==> src/rtl/riscv_lsu.sv <==
// RV32I load/store unit: validates a core memory request, drives one cache access
// with a stall timeout, and returns the sign/zero-extended load result.
module riscv_lsu #(
  parameter int ADDR_W   = 12,
  parameter int MAX_WAIT = 64
) (
  input  logic              clk,
  input  logic              reset,
  input  logic              lsu_valid,
  input  logic              lsu_is_store,
  input  logic [2:0]        lsu_funct3,
  input  logic [31:0]       lsu_addr,
  input  logic [31:0]       lsu_wdata,
  output logic              lsu_stall,
  output logic [31:0]       lsu_rdata,
  output logic              lsu_done,
  output logic              lsu_err,
  output logic [ADDR_W-1:0] Data_addr,
  output logic [1:0]        we,
  output logic [1:0]        re,
  output logic [31:0]       Wdata,
  input  logic [31:0]       Rdata,
  input  logic              Stall
);

  typedef enum logic [1:0] {IDLE, ACCESS, DONE} state_t;

  localparam logic [15:0] WAIT_LAST = 16'(MAX_WAIT - 1);

  state_t            state;
  logic [ADDR_W-1:0] addr_q;
  logic [31:0]       wdata_q;
  logic [31:0]       rdata_q;
  logic [2:0]        funct3_q;
  logic              is_store_q;
  logic              err_q;
  logic [15:0]       wait_cnt;

  logic              req_err;
  logic [1:0]        size;
  logic [31:0]       load_ext;
  logic [31:0]       store_data;
  logic              in_access;

  always_comb begin
    req_err = 1'b0;
    case (lsu_funct3[1:0])
      2'b01:   if (lsu_addr[0]) req_err = 1'b1;
      2'b10:   if (lsu_addr[1:0] != 2'b00) req_err = 1'b1;
      default: ;
    endcase
    if (lsu_is_store) begin
      if (lsu_funct3 >= 3'b011) req_err = 1'b1;
    end else if (lsu_funct3 == 3'b011 || lsu_funct3[2:1] == 2'b11) begin
      req_err = 1'b1;
    end
    if ((lsu_addr >> ADDR_W) != 32'd0) req_err = 1'b1;
  end

  // funct3[1:0] = 11 never reaches ACCESS, so it folds into the word case
  always_comb begin
    case (funct3_q[1:0])
      2'b00:   size = 2'd1;
      2'b01:   size = 2'd2;
      default: size = 2'd3;
    endcase
  end

  always_comb begin
    case (funct3_q)
      3'b000:  load_ext = {{24{Rdata[7]}}, Rdata[7:0]};
      3'b001:  load_ext = {{16{Rdata[15]}}, Rdata[15:0]};
      3'b100:  load_ext = {24'd0, Rdata[7:0]};
      3'b101:  load_ext = {16'd0, Rdata[15:0]};
      default: load_ext = Rdata;
    endcase
  end

  always_comb begin
    case (funct3_q[1:0])
      2'b00:   store_data = {24'd0, wdata_q[7:0]};
      2'b01:   store_data = {16'd0, wdata_q[15:0]};
      default: store_data = wdata_q;
    endcase
  end

  assign in_access = (state == ACCESS);
  assign re        = (in_access && !is_store_q) ? size : 2'd0;
  assign we        = (in_access &&  is_store_q) ? size : 2'd0;
  assign Data_addr = in_access ? addr_q : '0;
  assign Wdata     = (in_access && is_store_q) ? store_data : 32'd0;
  assign lsu_done  = (state == DONE);
  assign lsu_err   = lsu_done && err_q;
  assign lsu_rdata = rdata_q;
  assign lsu_stall = lsu_valid && (state != DONE);

  always_ff @(posedge clk or negedge reset) begin
    if (!reset) begin
      state      <= IDLE;
      addr_q     <= '0;
      wdata_q    <= '0;
      rdata_q    <= '0;
      funct3_q   <= '0;
      is_store_q <= 1'b0;
      err_q      <= 1'b0;
      wait_cnt   <= '0;
    end else begin
      case (state)
        IDLE: begin
          if (lsu_valid) begin
            addr_q     <= lsu_addr[ADDR_W-1:0];
            wdata_q    <= lsu_wdata;
            funct3_q   <= lsu_funct3;
            is_store_q <= lsu_is_store;
            wait_cnt   <= '0;
            if (req_err) begin
              err_q   <= 1'b1;
              rdata_q <= '0;
              state   <= DONE;
            end else begin
              err_q <= 1'b0;
              state <= ACCESS;
            end
          end
        end
        ACCESS: begin
          if (!Stall) begin
            rdata_q <= is_store_q ? 32'd0 : load_ext;
            state   <= DONE;
          end else if (wait_cnt == WAIT_LAST) begin
            err_q   <= 1'b1;
            rdata_q <= '0;
            state   <= DONE;
          end else begin
            wait_cnt <= wait_cnt + 16'd1;
          end
        end
        DONE:    state <= IDLE;
        default: state <= IDLE;
      endcase
    end
  end

endmodule

==> config.mk <==
export PLATFORM = asap7
export DESIGN_NAME = riscv_lsu
export DESIGN_NICKNAME = d
export VERILOG_FILES = /design/src/rtl/riscv_lsu.sv
export SDC_FILE = /design/constraint.sdc
export NUM_CORES = 1
export LEC_CHECK = 0
export ABC_CLOCK_PERIOD_IN_PS = 310
export BUFFER_PORTS_ARGS = -buffer_cell BUFx2_ASAP7_75t_R
export CAP_MARGIN = 30
export CORE_ASPECT_RATIO = 2
export CORE_MARGIN = 1
export CORE_UTILIZATION = 25
export CORNER = TC
export CTS_CLUSTER_SIZE = 30
export DETAILED_ROUTE_END_ITERATION = 12
export GPL_TIMING_DRIVEN = 0
export PLACE_DENSITY = 0.46
export SYNTH_ARGS = -nofsm -noshare
export SYNTH_HDL_FRONTEND = slang
export SYNTH_SLANG_ARGS = --single-unit
==> constraint.sdc <==
# times in ps, capacitances in fF
create_clock -name clk -period 310 [get_ports clk]
set_input_delay 62 -clock clk [delete_from_list [all_inputs] [get_ports clk]]
set_output_delay 62 -clock clk [all_outputs]
set_load 3 [all_outputs]
==> impl_metrics.env, run 1 <==
export IMPL_status="finished with violations"
export IMPL_cts_sinks=99
export IMPL_cpPeakStageDelay_ps=67
export IMPL_synth_area_um2=71.60
export IMPL_intPower_mw=0.4821
export IMPL_crit_buf_inv=4
export IMPL_crit_end="Wdata[11]"
export IMPL_switching_power_mw=0.2559
export IMPL_cts_buffers=9
export IMPL_clock_skew_ps=4.107
export IMPL_startpoint="state[1]"
export IMPL_p_leak_nw=97.63
export IMPL_crit_path_max_fanout=5
export IMPL_worst_slack_ps=-35.50
export IMPL_ant_nets=0
export IMPL_drt_wl_total_um=2165
export IMPL_vias=5810
export IMPL_grt_pass1_vias=5783
export IMPL_num_nets_final=925
export IMPL_maxSlewHeadroom_pct=61.64
export IMPL_synth_cell_types=27
export IMPL_gp_congestion=0.5430
export IMPL_synthFlopType="DFFASRHQNx1"
export IMPL_fmax_mhz=2894
export IMPL_fin_area_um2=109.1
export IMPL_drt_iter0_markers=133
export IMPL_cts_tree="built"
export IMPL_synthCells=490
export IMPL_crit_family="buffers and inverters"
export IMPL_dieArea_um2=362.2
export IMPL_violations="setup timing"
export IMPL_dpl_instance_area_um2=95.40
export IMPL_crit_path_cell_trace="INVx2 > OR3x1 > BUFx6f > AO21x2 > BUFx6f > NOR2x1 > BUFx3"
export IMPL_timing_hold_ws_ps=7.144
export IMPL_ff2ff_setup_slack_ps=-32
export IMPL_htree_levels=3
export IMPL_seq_area_frac_synth_pct=52.41
export IMPL_post_synth_cell_area_avg_um2=0.1461
export IMPL_die_w_um=13.97
export IMPL_wl_per_cell_um=2.161
export IMPL_yosysTopAreaCell="DFFASRHQNx1"
export IMPL_overflow=0
export IMPL_drc_errors=0
export IMPL_comb_power_share_pct=20.3
export IMPL_path_depth=7
export IMPL_routed_via_density=5.798
export IMPL_slowest_stage="DFFASRHQNx1"
export IMPL_yosys_warnings=1
export IMPL_drive_gt1_share_pct=43.95
export IMPL_clockPowerShare_pct=37.6
export IMPL_layout_min_cycle_time_ps=345.5
export IMPL_fillers=1519
export IMPL_setup_violations=85
export IMPL_crit_type="flip-flop to output pin"
export IMPL_p_per_area_nw_per_um2=6767
export IMPL_grt_use_total_pct=7.353
export IMPL_pin_count=187
export IMPL_ir_drop_v=0.002754
export IMPL_rsz0062_at_grt="yes"
export IMPL_r2r_end="lsu_rdata[22]"
export IMPL_worstPathRequired_ps=248
export IMPL_diodes=0
export IMPL_synth_common_cells="DFFASRHQNx1 (99), AO21x1 (97), NOR2x1 (94)"
export IMPL_slew_violations=0
export IMPL_die_h_um=25.93
export IMPL_yosysMostFrequentCell="DFFASRHQNx1"
export IMPL_grt_pass1_wl_um=3243
export IMPL_end_kind="output pin"
export IMPL_place_detailed_hpwl_um=1617
export IMPL_cap_violations=0
export IMPL_drt_pass1_iter_count=4
export IMPL_core_area_um2=283.6
export IMPL_start_util_pct=25.25
export IMPL_hold_path_class="input port to asynchronous set/reset pin"
export IMPL_period_share_pct=111.5
export IMPL_cp_arrival_ps=284
export IMPL_start_kind="flip-flop"
export IMPL_ys_ff_latch=99
export IMPL_worst_pin_slew_ps=122.8
export IMPL_cp_common_cell="BUFx6f"
export IMPL_yosysTopAreaCellShare_pct=52.41
export IMPL_ys_top_cells_by_area="DFFASRHQNx1 (52%), AO21x1 (12%), NOR2x1 (11%), AO22x2 (5.9%), INVx1 (3.7%)"
export IMPL_grt_max_degree=40
export IMPL_root_buffer="BUFx8"
export IMPL_hold_viol_final=0
export IMPL_async_reset_ff_share_pct=100.0
export IMPL_sw_frac_of_total_pct=34.67
export IMPL_cts_buffer_depth=2
export IMPL_seq_power_share_pct=42.1
export IMPL_row_count=88
export IMPL_syn2layout_area_growth_pct=52.33
export IMPL_insertion_delay_ps=58
export IMPL_reg2reg_depth=7
export IMPL_clk_pin_slew_ps=20
export IMPL_timing_rr_start="wait_cnt[1]"
export IMPL_io_buffers=186
## cell families (layout without fill, tap and decap cells)
logic type	after synthesis	in the layout	share of synthesized area, %
AOI/OAI and AO/OA	144	144	20.91
buffers and inverters	90	328	7.025
DFF	99	99	52.41
other	1	99	0.06109
and+or+nand+nor	156	156	19.59
## through the flow
step	utilization, %	worst slack [ps]	instances	power [mW]	TNS, ps
5_1_grt	38.47	-49.63	1002	0.7687	-2768
2_1_floorplan	-	-16.69	588	0.4033	-492.7
4_1_cts	37.27	-42.72	996	0.7432	-2036
3_3_place_gp	33.37	-46.28	950	0.4492	-2308
6_report	38.47	-35.50	1002	0.7381	-1876
3_5_place_dp	33.64	-44.35	952	0.4525	-2256
## final cells by class
cell class                 instances  area (um2)  area share [%]
buffer                            27       3.062           2.807
multi-input combinational        300       31.67           29.03
sequential                        99       37.53           34.41
timing repair buffer             225       21.94           20.12
inverter                          60       2.756           2.526
clock buffer                      10       1.779           1.631
clock inverter                     6      0.8748          0.8020
tie                               99       4.330           3.970
tap                              176       5.132           4.705
## placed cells by master (no fill, tap or decap), types with 2 or more instances in the layout
cell and n:
AND2x2 5, AND2x4 2, AND3x1 12, AND4x1 4, AO21x1 96, AO22x2 32, AO32x1 3, AOI21x1 4
BUFx12f 5, BUFx2 147, BUFx3 35, BUFx6f 62, BUFx8 9, DFFASRHQNx1 99, INVx1 55, INVx2 3
INVx3 2, INVx5 2, INVx6 2, NAND2x1 7, NAND2x2 2, NOR2x1 57, NOR2x2 37, OA21x2 2
OAI22x1 2, OR2x2 4, OR3x1 6, OR4x1 12, OR5x1 3, TIEHIx1 99
## state kept, by name (all words and copies together), names as in the netlist
register    cells
lsu_rdata      32
funct3_q        3
is_store_q      1
wait_cnt       16
state           2
addr_q         12
err_q           1
wdata_q        32
## power by group through the flow
stage                     Sequential (mW)  Clock (mW)  Combinational (mW)
final                               0.311       0.277               0.150
after global routing                0.313       0.297               0.159
after CTS                           0.308       0.286               0.150
after detailed placement            0.312           0               0.140
after global placement              0.312           0               0.137
after floorplan                     0.310           0              0.0936
## routing by layer
metal  global-route usage, %  up-vias  routed length, um
M1                         -     2198                  -
M4                     3.579       97                194
M3                     16.22      322               1161
M6                         0        0                  0
M5                     2.793        0                103
M7                         0        -                  0
M2                     13.10     3193                706
## timing repair
item                                    in CTS  in global routing
pin swaps                                   13                 11
setup buffers                               24                  7
hold buffers                                 0                  0
gates cloned                                 6                  2
endpoints found under the setup margin      97                116
resized for setup                          151                 63
endpoints found under the hold margin        0                  0
## worst min-delay path by stage
stage / start / cells past startpoint / slack (ps) / to
floorplan: reset / 0 / 41 / addr_q[0]
global placement: err_q / 1 / 61 / err_q
detailed placement: err_q / 1 / 61 / err_q
CTS: reset / 1 / 10 / addr_q[8]
global route: reset / 1 / 7 / addr_q[8]
finish: reset / 1 / 7 / addr_q[8]
Power figures use the tool's default switching activity.
==> run 2, diff against run 1 <==
CORE_ASPECT_RATIO = default   (was 2)
CORE_UTILIZATION = 47   (was 25)
PLACE_DENSITY = 0.76   (was 0.46)
==> run 2 against run 1 <==
Against the previous run:
- the run still ends with setup timing unresolved
- worst hold slack worse by 2.3 ps
- flip-flop and latch count is the same
- maximum frequency is 2.6% lower
- combinational power barely moved
- clock power down 24%
- first-iteration DRC count decreased by 9.8%
- non-clock buffer count is 3 lower
- die area shrank 43%
- wire length down 16%
- final cell count is 9.0% lower
- via count up 2.6%
- critical path type unchanged
==> impl_metrics.env, run 2 (synthesis gave the netlist of run 1 again) <==
export IMPL_drt_iter0_markers=120
export IMPL_start_kind="flip-flop"
export IMPL_cts_buffers=9
export IMPL_hold_viol_final=0
export IMPL_dpl_worst_slack_ps=-36.70
export IMPL_die_h_um=14.34
export IMPL_wl_m2_um=612
export IMPL_clk_pin_slew_ps=29
export IMPL_overflow=0
export IMPL_power_mw=0.6662
export IMPL_diodes=0
export IMPL_vias=5959
export IMPL_clock_skew_ps=5.018
export IMPL_rsz0062_at_grt="yes"
export IMPL_period_share_pct=114.4
export IMPL_path_depth=7
export IMPL_cts_tree="built"
export IMPL_crit_family="buffers and inverters"
export IMPL_cp_arrival_ps=293
export IMPL_crit_type="flip-flop to output pin"
export IMPL_worstPathRequired_ps=248
export IMPL_syn2layout_area_growth_pct=44.19
export IMPL_root_buffer="BUFx4"
export IMPL_wl_m4_um=195
export IMPL_slowest_stage="DFFASRHQNx1"
export IMPL_r2r_end="lsu_rdata[5]"
export IMPL_worst_slack_ps=-44.57
export IMPL_status="finished with violations"
export IMPL_drive_gt1_share_pct=42.34
export IMPL_p_per_area_nw_per_um2=6453
export IMPL_row_count=45
export IMPL_die_w_um=14.34
export IMPL_setup_tns_ps=-1943
export IMPL_insertion_delay_ps=67
export IMPL_grt_max_degree=45
export IMPL_drt_pass1_iter_count=4
export IMPL_reg2reg_depth=7
export IMPL_mostFrequentLayoutCell="BUFx2"
export IMPL_pin_count=187
export IMPL_ant_nets=0
export IMPL_timing_hold_ws_ps=4.881
export IMPL_cp_common_cell="BUFx6f"
export IMPL_slew_violations=0
export IMPL_cap_violations=0
export IMPL_dr_wl_m3_um=863
export IMPL_maxSlewHeadroom_pct=79.08
export IMPL_grt_pass1_wl_um=2800
export IMPL_crit_buf_inv=4
export IMPL_ff2ff_setup_slack_ps=-24
export IMPL_wl_per_cell_um=1.984
export IMPL_fmax_mhz=2820
export IMPL_routed_via_density=6.534
export IMPL_cts_sinks=99
export IMPL_drt_wl_total_um=1809
export IMPL_grt_pass1_vias=5659
export IMPL_p_leak_nw=90.17
export IMPL_crit_path_max_fanout=9
export IMPL_place_detailed_hpwl_um=1317
export IMPL_core_area_um2=149.6
export IMPL_layout_min_cycle_time_ps=354.6
export IMPL_io_buffers=186
export IMPL_cpPeakStageDelay_ps=70
export IMPL_timing_rr_start="wait_cnt[3]"
export IMPL_dpl_instance_area_um2=93.01
export IMPL_ir_drop_v=0.002933
export IMPL_grt_use_total_pct=10.62
export IMPL_worst_pin_slew_ps=66.94
export IMPL_end_kind="output pin"
export IMPL_setup_violations=84
export IMPL_dieArea_um2=205.7
export IMPL_final_cell_mix="BUFx2 (159), DFFASRHQNx1 (99), TIEHIx1 (99)"
export IMPL_cts_buffer_depth=2
export IMPL_crit_path_cell_trace="INVx2 > OR3x1 > BUFx6f > AO21x1 > BUFx6f > NOR2x1 > BUFx3"
export IMPL_drc_errors=0
export IMPL_start_util_pct=47.87
export IMPL_fin_area_um2=103.2
export IMPL_num_nets_final=922
export IMPL_hold_path_class="input port to asynchronous set/reset pin"
export IMPL_violations="setup timing"
export IMPL_htree_levels=3
export IMPL_gp_congestion=0.5754
-- run 2: report_power, final --
group          switching, mW  leakage [nW]  internal, mW  total [mW]
sequential            0.0274          15.5         0.281       0.309
clock                  0.125          2.00        0.0849       0.210
combinational         0.0744          72.7        0.0730       0.148
-- run 2: worst max path at each step --
stage | from | end | slack (ps)
final | state[1] | Wdata[12] | -45
after global routing | state[1] | Wdata[13] | -56
after detailed placement | wait_cnt[1] | lsu_rdata[25] | -37
after CTS | state[0] | Wdata[12] | -45
after floorplan | wait_cnt[3] | lsu_rdata[23] | -17
after global placement | wait_cnt[1] | lsu_rdata[25] | -36
-- run 2: stage by stage --
step	cells	util, %
2_1_floorplan	588	-
3_3_place_gp	864	61.58
3_5_place_dp	866	62.17
4_1_cts	909	68.30
5_1_grt	912	69.02
6_report	912	69.02
-- run 2: layout make-up --
type | instances | area, um2
flip-flops and latches | 99 | 37.53
clock inverters | 3 | 0.2624
inverters | 60 | 2.756
clock buffers | 12 | 1.371
tie cells | 99 | 4.330
fillers | 757 | 46.35
multi-input cells | 300 | 31.01
well taps | 90 | 2.624
repair buffers | 222 | 20.62
plain buffers | 27 | 2.741
-- run 2: layer usage --
metal	vias to the layer above	share of wire (%)	GRT usage [%]
M6	0	0	0
M4	127	11	3.350
M3	456	48	20.70
M2	3185	34	22.47
M7	-	0	0
M5	0	7.6	5.910
M1	2191	-	-
-- run 2: timing repair --
item / CTS / global route
pin swaps: 10 / 8
hold buffers: 1 / 0
endpoints found under the setup margin: 96 / 99
resized for setup: 139 / 17
gates cloned: 5 / 0
setup buffers: 24 / 6
endpoints found under the hold margin: 13 / 0
==> run 3, diff against run 2 <==
CORE_ASPECT_RATIO = 0.9   (was default)
==> run 3 against run 2 <==
Against the previous run:
- the run still ends with setup timing unresolved
- global-route usage barely moved
- sequential share of layout area rose by 0.28 points
- first-iteration DRC count is 63% higher
- via count about the same
- final cell count shrank 0.33%
- clock-buffer cell count is 3 lower
- die area about the same
- utilization decreased by 0.92 points
- worst setup slack better by 8.8 ps
- worst hold slack improved by 4.4 ps
- sequential power about the same
- wire length grew 0.17%
==> impl_metrics.env, run 3 (synthesis gave the netlist of run 1 again) <==
export IMPL_reg2reg_depth=7
export IMPL_diodes=0
export IMPL_hold_viol_final=0
export IMPL_status="finished with violations"
export IMPL_crit_type="flip-flop to output pin"
export IMPL_wl_per_cell_um=1.993
export IMPL_place_detailed_hpwl_um=1325
export IMPL_cts_tree="built"
export IMPL_grt_use_total_pct=10.61
export IMPL_cp_common_cell="BUFx3"
export IMPL_slowest_stage="DFFASRHQNx1"
export IMPL_die_h_um=13.71
export IMPL_startpoint="state[0]"
export IMPL_drt_wl_total_um=1812
export IMPL_cts_buffers=9
export IMPL_cpPeakStageDelay_ps=62
export IMPL_insertion_delay_ps=67
export IMPL_start_kind="flip-flop"
export IMPL_placed_cells=862
export IMPL_ir_drop_v=0.002812
export IMPL_worst_slack_ps=-35.81
export IMPL_cp_arrival_ps=284
export IMPL_layout_min_cycle_time_ps=345.8
export IMPL_gp_congestion=0.5787
export IMPL_wl_m4_um=231
export IMPL_cts_sinks=99
export IMPL_end_kind="output pin"
export IMPL_io_buffers=186
export IMPL_ff2ff_setup_slack_ps=-33
export IMPL_hold_path_class="input port to flip-flop"
export IMPL_fmax_mhz=2892
export IMPL_fin_cells=909
export IMPL_core_area_um2=150.5
export IMPL_clock_skew_ps=5.119
export IMPL_die_w_um=15.01
export IMPL_pin_count=187
export IMPL_vias=5957
export IMPL_drive_gt1_share_pct=41.43
export IMPL_clockPowerShare_pct=30.6
export IMPL_grt_pass1_vias=5725
export IMPL_p_per_area_nw_per_um2=6411
export IMPL_routed_via_density=6.553
export IMPL_crit_buf_inv=3
export IMPL_slew_violations=0
export IMPL_worst_pin_slew_ps=109.2
export IMPL_switching_power_mw=0.2369
export IMPL_crit_path_cell_trace="BUFx3 > OR3x1 > BUFx6f > AO21x2 > NOR2x1 > BUFx3"
export IMPL_row_count=43
export IMPL_wl_m2_um=634
export IMPL_intPower_mw=0.4199
export IMPL_r2r_end="lsu_rdata[16]"
export IMPL_root_buffer="BUFx4"
export IMPL_seq_power_share_pct=46.7
export IMPL_violations="setup timing"
export IMPL_ant_nets=0
export IMPL_timing_hold_ws_ps=9.248
export IMPL_dr_wl_m3_um=849
export IMPL_worstPathRequired_ps=248
export IMPL_drc_errors=0
export IMPL_p_leak_nw=87.64
export IMPL_timing_rr_start="wait_cnt[1]"
export IMPL_final_cell_mix="BUFx2 (152), DFFASRHQNx1 (99), TIEHIx1 (99)"
export IMPL_num_nets_final=922
export IMPL_setup_violations=85
export IMPL_clk_pin_slew_ps=30
export IMPL_overflow=0
export IMPL_period_share_pct=111.6
export IMPL_cap_violations=0
export IMPL_sw_frac_of_total_pct=36.06
export IMPL_crit_end="Wdata[11]"
export IMPL_drt_pass1_iter_count=3
export IMPL_drt_iter0_markers=196
export IMPL_power_mw=0.6568
export IMPL_comb_power_share_pct=22.7
export IMPL_dieArea_um2=205.8
export IMPL_grt_max_degree=44
export IMPL_mostFrequentLayoutCell="BUFx2"
export IMPL_htree_levels=3
export IMPL_hold_depth=2
export IMPL_grt_pass1_wl_um=2845
export IMPL_crit_family="buffers and inverters"
export IMPL_crit_path_max_fanout=5
export IMPL_rsz0062_at_grt="yes"
export IMPL_path_depth=6
export IMPL_start_util_pct=47.59
export IMPL_cts_buffer_depth=2
export IMPL_maxSlewHeadroom_pct=65.88
export IMPL_syn2layout_area_growth_pct=43.09
-- run 3: worst min path at each step --
stage	to	slack [ps]	start
final	lsu_rdata[3]	9	Rdata[3]
after global routing	lsu_rdata[0]	4	Rdata[0]
after CTS	lsu_rdata[3]	7	Rdata[3]
after detailed placement	err_q	60	err_q
after global placement	err_q	60	err_q
after floorplan	addr_q[0]	41	reset
-- run 3: final cells by class --
| cell class | instances | area, um2 |
|---|---|---|
| Clock inverter | 7 | 0.8311 |
| Fill cell | 782 | 48.01 |
| Inverter | 60 | 2.756 |
| Tap cell | 86 | 2.508 |
| Timing Repair Buffer | 221 | 19.80 |
| Multi-Input combinational cell | 301 | 30.81 |
| Clock buffer | 9 | 0.9185 |
| Sequential cell | 99 | 37.53 |
| Buffer | 27 | 2.974 |
| Tie cell | 99 | 4.330 |
-- run 3: power by group through the flow --
stage	combinational [mW]	sequential (mW)	clock, mW
floorplan	0.0936	0.310	0
global placement	0.132	0.312	0
detailed placement	0.137	0.312	0
CTS	0.144	0.306	0.202
global route	0.157	0.308	0.215
finish	0.149	0.307	0.201
-- run 3: per-stage QoR --
stage | setup WS, ps | setup TNS (ps) | util, % | cell area [um2]
2_1_floorplan | -16.69 | -492.7 | - | 75.93
3_3_place_gp | -35.80 | -1714 | 61.14 | 92.00
3_5_place_dp | -38.40 | -1851 | 61.66 | 92.77
4_1_cts | -41.28 | -2437 | 67.09 | 101.0
5_1_grt | -50.13 | -3051 | 68.09 | 102.5
6_report | -35.81 | -2146 | 68.09 | 102.5
-- run 3: timing repair --
item                       in CTS  in global routing
setup buffers                  17                 10
resized for setup             113                 38
hold buffers                    1                  0
pin swaps                      11                 11
hold endpoints to repair        3                  0
cloned                          7                  1
setup endpoints to repair      97                 96
-- run 3: per-layer routing --
metal / up-vias / GRT usage [%] / share of wire (%)
M1: 2194 / - / -
M2: 3164 / 23.98 / 35
M3: 489 / 20.50 / 47
M4: 110 / 3.594 / 13
M5: 0 / 4.345 / 5.3
M6: 0 / 0 / 0
M7: - / 0 / 0
